## config.mk

```make
export PLATFORM = asap7
export DESIGN_NAME = fft_din_fifo
export DESIGN_NICKNAME = d
export VERILOG_FILES = /design/src/rtl/fft_din_fifo.sv
export SDC_FILE = /design/constraint.sdc
export NUM_CORES = 1
export LEC_CHECK = 0
export BUFFER_PORTS_ARGS = -buffer_cell BUFx4_ASAP7_75t_R
export CORE_MARGIN = 0.75
export CORE_UTILIZATION = 50
export CORNER = TC
export CTS_BUF_LIST = BUFx4_ASAP7_75t_R BUFx8_ASAP7_75t_R BUFx16f_ASAP7_75t_R
export CTS_CLUSTER_SIZE = 16
export DETAILED_ROUTE_END_ITERATION = 7
export PLACE_DENSITY = 0.73
export RECOVER_POWER = 100
export SLEW_MARGIN = 20
export SYNTH_ARGS = -nofsm -noshare
export SYNTH_HDL_FRONTEND = slang
export SYNTH_SLANG_ARGS = --single-unit
export TNS_END_PERCENT = 100
```

## constraint.sdc

```tcl
# times in ps, capacitances in fF
create_clock -name clk -period 280 [get_ports clk]
set_input_delay 28 -clock clk [delete_from_list [all_inputs] [get_ports clk]]
set_output_delay 28 -clock clk [all_outputs]
set_load 1 [all_outputs]
```

## src/rtl/fft_din_fifo.sv

```systemverilog
// fft_din_fifo: DEPTH-frame buffer from usb_interface to the FFT core; optional counters via FFT_DIN_FIFO_STATS_EN.
// Latency: a push sampled at edge t is issued (out_valid) after edge t+1; issues are >= 3 cycles apart.
// Backpressure: in_busy while full (further frames dropped, overflow sticky); out_busy stalls issue from IDLE.
module fft_din_fifo #(
  parameter int NPOINT = 3,
  parameter int DEPTH  = 4
) (
  input  logic                          clk,
  input  logic                          rst,
  input  logic                          in_valid,
  output logic                          in_busy,
  input  logic [16*(2**NPOINT)-1:0]     in_real,
  input  logic [16*(2**NPOINT)-1:0]     in_imag,
  output logic                          out_valid,
  input  logic                          out_busy,
  output logic [16*(2**NPOINT)-1:0]     out_real,
  output logic [16*(2**NPOINT)-1:0]     out_imag,
  output logic [$clog2(DEPTH):0]        level,
  output logic                          overflow
`ifdef FFT_DIN_FIFO_STATS_EN
  ,
  output logic [15:0]                   in_frames,
  output logic [7:0]                    drop_frames
`endif
);

  localparam int W  = 16 << NPOINT;
  localparam int AW = $clog2(DEPTH);
  localparam logic [AW:0] FULL = (AW+1)'(DEPTH);

  typedef struct packed {
    logic [W-1:0] re;
    logic [W-1:0] im;
  } entry_t;

  typedef enum logic [1:0] {IDLE, ISSUE, HOLD} state_t;

  state_t        state, state_nxt;
  entry_t        mem [DEPTH];
  logic [AW-1:0] wr_ptr, rd_ptr;
  logic          push, drop, pop;

  assign in_busy = (level == FULL);
  assign push    = in_valid && !in_busy;
  assign drop    = in_valid && in_busy;

  always_comb begin
    state_nxt = state;
    pop       = 1'b0;
    out_valid = 1'b0;
    case (state)
      IDLE: begin
        if (level != '0 && !out_busy) begin
          state_nxt = ISSUE;
          pop       = 1'b1;
        end
      end
      ISSUE: begin
        out_valid = 1'b1;
        state_nxt = HOLD;
      end
      // Guard cycle so the core's out_busy has time to rise.
      HOLD:    state_nxt = IDLE;
      default: state_nxt = IDLE;
    endcase
  end

  always_ff @(posedge clk) begin
    if (push) mem[wr_ptr] <= {in_real, in_imag};
  end

  always_ff @(posedge clk) begin
    if (rst) begin
      state    <= IDLE;
      wr_ptr   <= '0;
      rd_ptr   <= '0;
      level    <= '0;
      overflow <= 1'b0;
      out_real <= '0;
      out_imag <= '0;
    end else begin
      state <= state_nxt;
      if (push) wr_ptr <= wr_ptr + AW'(1);
      // Head is registered and counted out on the IDLE->ISSUE edge.
      if (pop) begin
        rd_ptr   <= rd_ptr + AW'(1);
        out_real <= mem[rd_ptr].re;
        out_imag <= mem[rd_ptr].im;
      end
      if (push && !pop)      level <= level + (AW+1)'(1);
      else if (pop && !push) level <= level - (AW+1)'(1);
      if (drop) overflow <= 1'b1;
    end
  end

`ifdef FFT_DIN_FIFO_STATS_EN
  always_ff @(posedge clk) begin
    if (rst) begin
      in_frames   <= '0;
      drop_frames <= '0;
    end else begin
      if (push) in_frames <= in_frames + 16'd1;
      if (drop && drop_frames != 8'hff) drop_frames <= drop_frames + 8'd1;
    end
  end
`endif

endmodule

```

# Yosys cells after proc, flatten, opt, wreduce, memory -nomap -nowiden
# Memory sizes are Yosys's and may differ from the RTL's. A register that Yosys moved wholly into a read port is not among the register bits.
# Index checks and enable logic that the tools add are counted.
[word_totals] ff_bits=10 latch_bits=0 ramBits=1024 mem_bits_ro=0 elab_cells=34 mem_count=1
[mem_list] name="mem" words=4 word_bits=256 read_ports=1 rd_ports_with_merged_regs=1 write_ports=1 line="39" rtl="entry_t mem [DEPTH];"
[classes] add_sub_neg=4 mul=0 n_div=0 order_cmp=0 eq_ne=3 shift=0 muxes=9 bitwise=0 n_reduce_logical=12
[ops] op="two-way mux 3 bit" count=2
[ops] op="logical AND 1 bit" count=5
[ops] op="two-way mux 1 bit" count=5
[ops] op="adder 2 x 1 -> 2 bit (second input constant)" count=2
[ops] op="logical NOT 1 bit" count=4
[ops] op="one-hot mux 2 bit (2 select lines)" count=1
[ops] op="adder 3 x 1 -> 3 bit (second input constant)" count=1
[ops] op="== test 3 bit (second input constant)" count=1
[ops] op="nonzero test 3 bit" count=1
[ops] op="subtractor 3 x 1 -> 3 bit (second input constant)" count=1
[ops] op="== test 2 x 1 -> 1 bit (second input constant)" count=1
[ops] op="logical NOT 2 bit" count=1
[ops] op="two-way mux 2 bit" count=1
[ops] op="inequality test 2 bit (second input constant)" count=1
[ops] op="nonzero test 2 bit" count=1

# Depth between registers and ports, before layout
# Gate-level depths: netlist of the first run.
[depth] word_depth=7 ltp_mapped=8

# Worst setup path before layout of the first run
# Ideal clock, no wire load.
[synth_timing] path_type="register -> register" from="register level[0]" to="memory mem[3][31] (netlist name)" setup_time_ps=20.0 arrival_ps=256.9 path_slack_ps=3.1 stages_incl_launch_ff=8 period_less_slack_ps=276.9 path_cell_list="DFFHQNx1 NAND2x2 OA211x2 BUFx3 BUFx2 BUFx2 AND3x1 AO21x1"
[synth_between] elab_chain_cells=5
[synth_lines] element="start: declaration" line="18" rtl="output logic [$clog2(DEPTH):0] level,"
[synth_lines] element="start signal: assignment" line="90" rtl="if (push && !pop) level <= level + (AW+1)'(1);"
[synth_lines] element="start signal: assignment" line="91" rtl="else if (pop && !push) level <= level - (AW+1)'(1);"
[synth_lines] element="== test 3 bit" line="43" rtl="assign in_busy = (level == FULL);"
[synth_lines] element="logical NOT 1 bit" line="44" rtl="assign push = in_valid && !in_busy;"
[synth_lines] element="logical AND 1 bit" line="44"
[synth_lines] element="two-way mux 1 bit" line="69" rtl="if (push) mem[wr_ptr] <= {in_real, in_imag};"
[synth_lines] element="two-way mux 1 bit (not written as such)" line="69"
[synth_lines] element="end: declaration" line="39"
# No other way between the ends.

==> results.md, run 1 <==
* Outcome: finished, violations left
* Failing checks: setup timing
* M4 Wirelength at 3178 µm
* M2 WL at 7646 µm
* Clock Path Buffers at 3
* Hold path depth at 5
* Root buffer cell: BUFx8
* # setup viols final at 1128
* Syn. warnings at 1
* Worst Hold End: mem[1][10]$_DFFE_PP_
* Power per Cell Area at 17070 nW/µm²
* Port buffer count at 521
* Reg-to-reg critical path endpoint: out_imag[11]$_SDFFE_PP0P_
* Syn-to-layout area delta at 23.09%
* Antenna viol nets, final at 0
* F_max at 3108 MHz
* Syn nets at 6694
* Drt initial violations at 1476
* CTS Buf Count at 90
* GP Congestion at 0.5638
* Final Hold Vio Count at 0
* M3 wire len at 10670 µm
* Initial core utilization at 50.30%
* Crit Reg-Reg Startpoint: rd_ptr[0]$_SDFFE_PP0P_
* Vias in the first global route at 58486
* Pin count of the biggest net entering global routing at 74
* Crit path DAT at 421 ps
* CORE AREA at 1627 µm²
* MaxCap Viol Count at 0
* Ports at 522
* Crit. End Element: register
* Syn Area/Cell at 0.1272 µm²
* Sequential-to-total area share from yosys stat at 45.96%
* Hold Path Class: in2reg
* Hold path start: in_imag[10]
* Drt drc at 0
* Die Span Y at 41.96 µm
* FF+latch count, synth at 1290
* Slew @ Worst Pin at 217.3 ps
* Final hold slack at 13.65 ps
* CTS tree: done
* Crit Path Category: reg2reg
* Period utilization at 114.9%
* RSZ-0062 raised after global routing: yes
* Site row count at 149
* First-pass GRT wire length at 32420 µm
* Synth Cell Area at 818.5 µm²
* Slew Viols, Final at 0
* Final nets at 8141
* Clock Sink Count at 1290
* Peak VDD IR at 0.006662 V
* GRT Residual Overflow at 0
* Die area at 1760 µm²
* Clk slew on worst S/H paths at 15 ps
* Total Wirelength at 21980 µm
* Reg2reg path depth at 5
* Minimum clock period at 321.7 ps
* Worst Setup Start Kind: register
* Synth unique cells at 25
* Most common cell after layout, fill and taps aside: DFFHQNx1
* Drt wl/cell at 2.653 µm
* R2R setup slack at -42 ps
* CP Max Fanout at 22
* Drt first pass iters at 4
* Share of layout cells above drive strength 1 at 36.32%
* Filler cell count in the final layout at 7408
* Most frequent cells in the layout: DFFHQNx1, BUFx2, AO21x1
* H-tree depth at 3
* DPL Wire Length at 13140 µm
* Via count at 66154
* GRT Overall Usage at 14.29%
* WP data required at 379 ps
* Diode count at 0
* Util after Layout at 61.91%
* Post-Syn Instances at 6434
* Clk Latency, worst-skew pair at 114 ps
* Clock skew at 13.69 ps
* Die width at 41.96 µm
* Leakage at 977.7 nW
* Final WS setup at -41.70 ps
* Worst rel slew slack at 32.09%
* Vias per Instance at 7.987
flip-flops by register name (all words and copies together), names as in the netlist:
name,count
wr_ptr,2
mem,1024
out_imag,128
state,2
out_real,128
overflow,1
level,3
rd_ptr,2
kinds of logic (layout without fill, tap and decap cells):
| logic type | after synthesis | after routing | share of synthesized area [%] |
|---|---|---|---|
| AO/OA/AOI/OAI | 2317 | 2317 | 29.37 |
| buffers and inverters | 1517 | 2993 | 10.63 |
| AND/OR/NAND/NOR | 1309 | 1309 | 14.02 |
| flip-flops | 1290 | 1290 | 45.96 |
| XOR/XNOR | 1 | 1 | 0.01960 |
cell usage after synthesis, drive strengths merged:
library cell / number / area (µm²)
NOR2: 3 / 0.2624
AND5: 1 / 0.1166
OR5: 1 / 0.1166
OA211: 773 / 90.16
BUF: 600 / 46.89
OR4: 2 / 0.2041
NOR3: 1 / 0.1604
AND3: 519 / 45.40
INV: 917 / 40.11
AOI211: 1 / 0.1750
AND2: 4 / 0.3499
DFFHQN: 1290 / 376.2
AOI21: 512 / 59.72
OR2: 1 / 0.08748
XNOR2: 1 / 0.1604
OA21: 3 / 0.3062
OAI21: 2 / 0.2333
OR3: 260 / 22.74
NAND2: 517 / 45.34
AO21: 1026 / 89.75
area by class of cell:
| class | instances | area, µm² | area share [%] |
|---|---|---|---|
| tap | 373 | 10.88 | 1.080 |
| inverter | 917 | 40.40 | 4.010 |
| clock buffer | 116 | 30.43 | 3.020 |
| timing repair buffer | 1955 | 192.4 | 19.09 |
| clock inverter | 5 | 1.560 | 0.1549 |
| multi-input combinational | 3627 | 355.5 | 35.29 |
| sequential | 1290 | 376.3 | 37.35 |
worst max-delay path, stage by stage (launching register included):
cell	delay (ps)
DFFHQNx3	76
BUFx10	33
BUFx12f	42
OA211x2	45
OR3x1	32
OA211x2	37
metrics by stage:
step | setup WS (ps) | cells | cell area (µm²) | power (W) | TNS [ps]
floorplan | 3.088 | 6434 | 818.5 | 0.01173 | 0
global placement | -28.77 | 7026 | 874.8 | 0.01253 | -2363
detailed placement | -42.04 | 7026 | 874.8 | 0.01259 | -4979
CTS | -25.38 | 8242 | 997.5 | 0.01709 | -6270
global route | -39.00 | 8283 | 1007 | 0.01763 | -21581
finish | -41.70 | 8283 | 1007 | 0.01719 | -14582
timing repair:
action	CTS	global route
hold buffers	1037	0
resized for setup	168	103
hold endpoints to repair	1046	0
setup buffers	28	22
gates cloned	31	19
endpoints found under the setup margin	760	1206
pin swaps	32	39
worst max-delay path by stage:
stage | start | to | slack [ps]
3_3_place_gp | rd_ptr[0]$_SDFFE_PP0P_ | out_imag[56]$_SDFFE_PP0P_ | -29
6_report | rd_ptr[0]$_SDFFE_PP0P_ | out_imag[11]$_SDFFE_PP0P_ | -42
3_5_place_dp | level[1]$_SDFFE_PP0P_ | mem[3][117]$_DFFE_PP_ | -42
4_1_cts | level[1]$_SDFFE_PP0P_ | in_busy | -25
2_1_floorplan | level[0]$_SDFFE_PP0P_ | mem[3][31]$_DFFE_PP_ | 3
5_1_grt | rd_ptr[0]$_SDFFE_PP0P_ | out_imag[11]$_SDFFE_PP0P_ | -39
routing by layer:
layer / vias up / share of wire (%) / track usage (%)
M3: 5202 / 49 / 29.26
M4: 510 / 14 / 3.672
M6: 0 / 0.032 / 0.01764
M2: 35845 / 35 / 34.43
M1: 24587 / - / -
M7: - / 0 / 0
M5: 10 / 2.1 / 2.220
report_power, final:
group	leakage, nW	switching, W	total [W]	internal [W]
logic	635	0.00208	0.00458	0.00250
registers	294	0.000718	0.00834	0.00762
clock network	48.7	0.00198	0.00427	0.00229
(Power assumes the default switching activity.)
==> run 2: changes to the inputs <==
Settings changed: CORE_MARGIN 0.75 to 2.5, CORE_UTILIZATION 50 to 35, PLACE_DENSITY 0.73 to unset.
==> results.md, run 2 (synthesized netlist as in run 1, its figures left out) <==
* Sw frac at 27.78% (was 27.80%)
* Pin count of the biggest net entering global routing at 74 (unchanged)
* Site row count at 178 (was 149)
* Flop pwr share at 47.7% (was 48.5%)
* Die Span Y at 53.36 µm (was 41.96 µm)
* Clk Latency, worst-skew pair at 100 ps (was 114 ps)
* Antenna viol nets, final at 0 (unchanged)
* Post-route cell area at 1031 µm² (was 1007 µm²)
* Number of flip-flops in the largest register at 1024 (unchanged)
* Vias per Instance at 7.796 (was 7.987)
* WP data required at 357 ps (was 379 ps)
* Period utilization at 116.4% (was 114.9%)
* Drt drc at 0 (unchanged)
* Crit path cell chain: BUFx6f -> BUFx10 -> AOI21x1 -> AO21x1 (was BUFx10 -> BUFx12f -> OA211x2 -> OR3x1 -> OA211x2)
* P_int at 0.01264 W (was 0.01241 W)
* Vias in the first global route at 57322 (was 58486)
* Most frequent cells in the layout: DFFHQNx1, AO21x1, BUFx2 (was DFFHQNx1, BUFx2, AO21x1)
* RSZ-0062 raised after global routing: yes (unchanged)
* First-pass GRT wire length at 34630 µm (was 32420 µm)
* CP peak stage delay at 85 ps (was 76 ps)
* GRT Overall Usage at 9.614% (was 14.29%)
* Peak VDD IR at 0.008624 V (was 0.006662 V)
* Failing checks: setup timing (unchanged)
* Final Hold Vio Count at 0 (unchanged)
* M3 wire len at 11490 µm (was 10670 µm)
* Diode count at 0 (unchanged)
* Die width at 53.36 µm (was 41.96 µm)
* GRT Residual Overflow at 0 (unchanged)
* CTS Buf Count at 91 (was 90)
* Largest registers: mem x1024, out_imag x128, out_real x128 (unchanged)
* DPL Wire Length at 15960 µm (was 13140 µm)
* M2 WL at 9572 µm (was 7646 µm)
* M4 Wirelength at 2794 µm (was 3178 µm)
* Crit Path Category: reg2reg (unchanged)
* Crit. End Element: register (unchanged)
* Total Wirelength at 24510 µm (was 21980 µm)
* CORE AREA at 2320 µm² (was 1627 µm²)
* Minimum clock period at 325.8 ps (was 321.7 ps)
* P_sw at 0.004864 W (was 0.004779 W)
* # setup viols final at 1042 (was 1128)
* Top cell family by delay on the critical path: buffers and inverters (was compound AO/OA/AOI/OAI gates)
* F_max at 3069 MHz (was 3108 MHz)
* Die area at 2847 µm² (was 1760 µm²)
* Root buffer cell: BUFx16f (was BUFx8)
* Filler cell count in the final layout at 10933 (was 7408)
* Worst rel slew slack at 25.25% (was 32.09%)
* Worst Setup Start Kind: register (unchanged)
* Clock skew at 13.62 ps (was 13.69 ps)
* Outcome: finished, violations left (unchanged)
* Leakage at 1029 nW (was 977.7 nW)
* Crit path DAT at 403 ps (was 421 ps)
* Slew @ Worst Pin at 239.2 ps (was 217.3 ps)
* Clock power frac at 25.4% (was 24.8%)
* Drt initial violations at 1399 (was 1476)
* CP Max Fanout at 73 (was 22)
* CTS tree: done (unchanged)
* Clock Path Buffers at 3 (unchanged)
* Critical-path cell with the highest stage delay: DFFHQNx3 (unchanged)
* H-tree depth at 3 (unchanged)
* Logic pwr share at 26.9% (was 26.6%)
* GP Congestion at 0.5578 (was 0.5638)
* Power per Cell Area at 16990 nW/µm² (was 17070 nW/µm²)
* Drt wl/cell at 2.897 µm (was 2.653 µm)
* Final nets at 8248 (was 8141)
* Ports at 522 (unchanged)
* Via count at 65955 (was 66154)
* Placed instance area at 892.2 µm² (was 874.8 µm²)
* Hold Path Class: in2reg (unchanged)
* Share of layout cells above drive strength 1 at 37.26% (was 36.32%)
* Initial core utilization at 35.28% (was 50.30%)
* Drt first pass iters at 6 (was 4)
* Clk slew on worst S/H paths at 14 ps (was 15 ps)
* Final WS setup at -45.83 ps (was -41.70 ps)
* Slew Viols, Final at 0 (unchanged)
* Clock Sink Count at 1290 (unchanged)
* MaxCap Viol Count at 0 (unchanged)
* CP bufs+invs at 2 (unchanged)
* Most common cell after layout, fill and taps aside: DFFHQNx1 (unchanged)
* Total power at 0.01751 W (was 0.01719 W)
* Port buffer count at 521 (unchanged)
* Biggest register: mem (unchanged)
* Syn-to-layout area delta at 25.93% (was 23.09%)
-- run 2: cell count changes in the layout (fill, tap and decap cells not counted), moves of 6 or more --
cell and delta:
BUFx8 -12, BUFx16f +6, BUFx12f +43, NAND2x1 -10, BUFx10 -6, BUFx3 +30
BUFx2 -33, BUFx6f +73, NAND2x2 +10
-- run 2: routing by layer --
| layer | vias to the layer above | GRT usage [%] | part of all wire, % |
|---|---|---|---|
| M4 | 458 | 2.785 | 11 |
| M3 | 4134 | 18.99 | 47 |
| M1 | 24798 | - | - |
| M7 | - | 0 | 0 |
| M5 | 2 | 1.780 | 2.7 |
| M6 | 0 | 0 | 0.0041 |
| M2 | 36563 | 23.22 | 39 |
-- run 2: final timing paths --
kind	from	depth (start not counted)	slack, ps	endpoint
min	in_real[112]	5	19	mem[1][240]$_DFFE_PP_
min reg2reg	mem[2][41]$_DFFE_PP_	2	65	mem[2][41]$_DFFE_PP_
max	wr_ptr[1]$_SDFFE_PP0P_	4	-46	mem[0][245]$_DFFE_PP_
max reg2reg	wr_ptr[1]$_SDFFE_PP0P_	4	-46	mem[0][245]$_DFFE_PP_
-- run 2: worst min-delay path, cell delays in order --
cell    delay (ps)
BUFx2           16
BUFx2           19
BUFx4           25
BUFx2           21
AO21x1          21
-- run 2: cell type report --
type                       count  area [µm²]  share of cell area [%]
clock buffer                 113       31.87                   3.092
clock inverter                 6       2.012                  0.1952
inverter                     917       40.69                   3.948
multi-input combinational   3627       356.0                   34.54
sequential                  1290       376.3                   36.50
tap                          446       13.01                   1.262
timing repair buffer        2060       210.8                   20.45
timing repair inverter         1      0.1166                 0.01132
-- run 2: metrics by stage --
step	std cells	worst slack (ps)	hold slack, ps	util, %	TNS [ps]
global route	8460	-41.14	9.968	44.43	-20948
finish	8460	-45.83	18.58	44.43	-13308
global placement	7234	-38.41	57.33	38.45	-4653
detailed placement	7234	-40.25	56.70	38.45	-5862
CTS	8378	-22.58	0.006911	43.46	-8118
floorplan	6434	3.088	23.69	-	0
-- run 2: repair_timing --
item                                    in CTS  in global routing
hold buffers                              1002                  0
endpoints found under the setup margin    1067               1210
endpoints found under the hold margin     1029                  0
setup buffers                               10                 36
pin swaps                                   39                137
gates resized for setup                    120                263
gates cloned                                13                 48
-- run 2: power groups by stage --
stage / clock, W / sequential [W] / combinational [W]
floorplan: 0 / 0.00844 / 0.00329
global placement: 0 / 0.00850 / 0.00419
detailed placement: 0 / 0.00851 / 0.00422
CTS: 0.00449 / 0.00835 / 0.00458
global route: 0.00465 / 0.00841 / 0.00496
finish: 0.00445 / 0.00835 / 0.00471
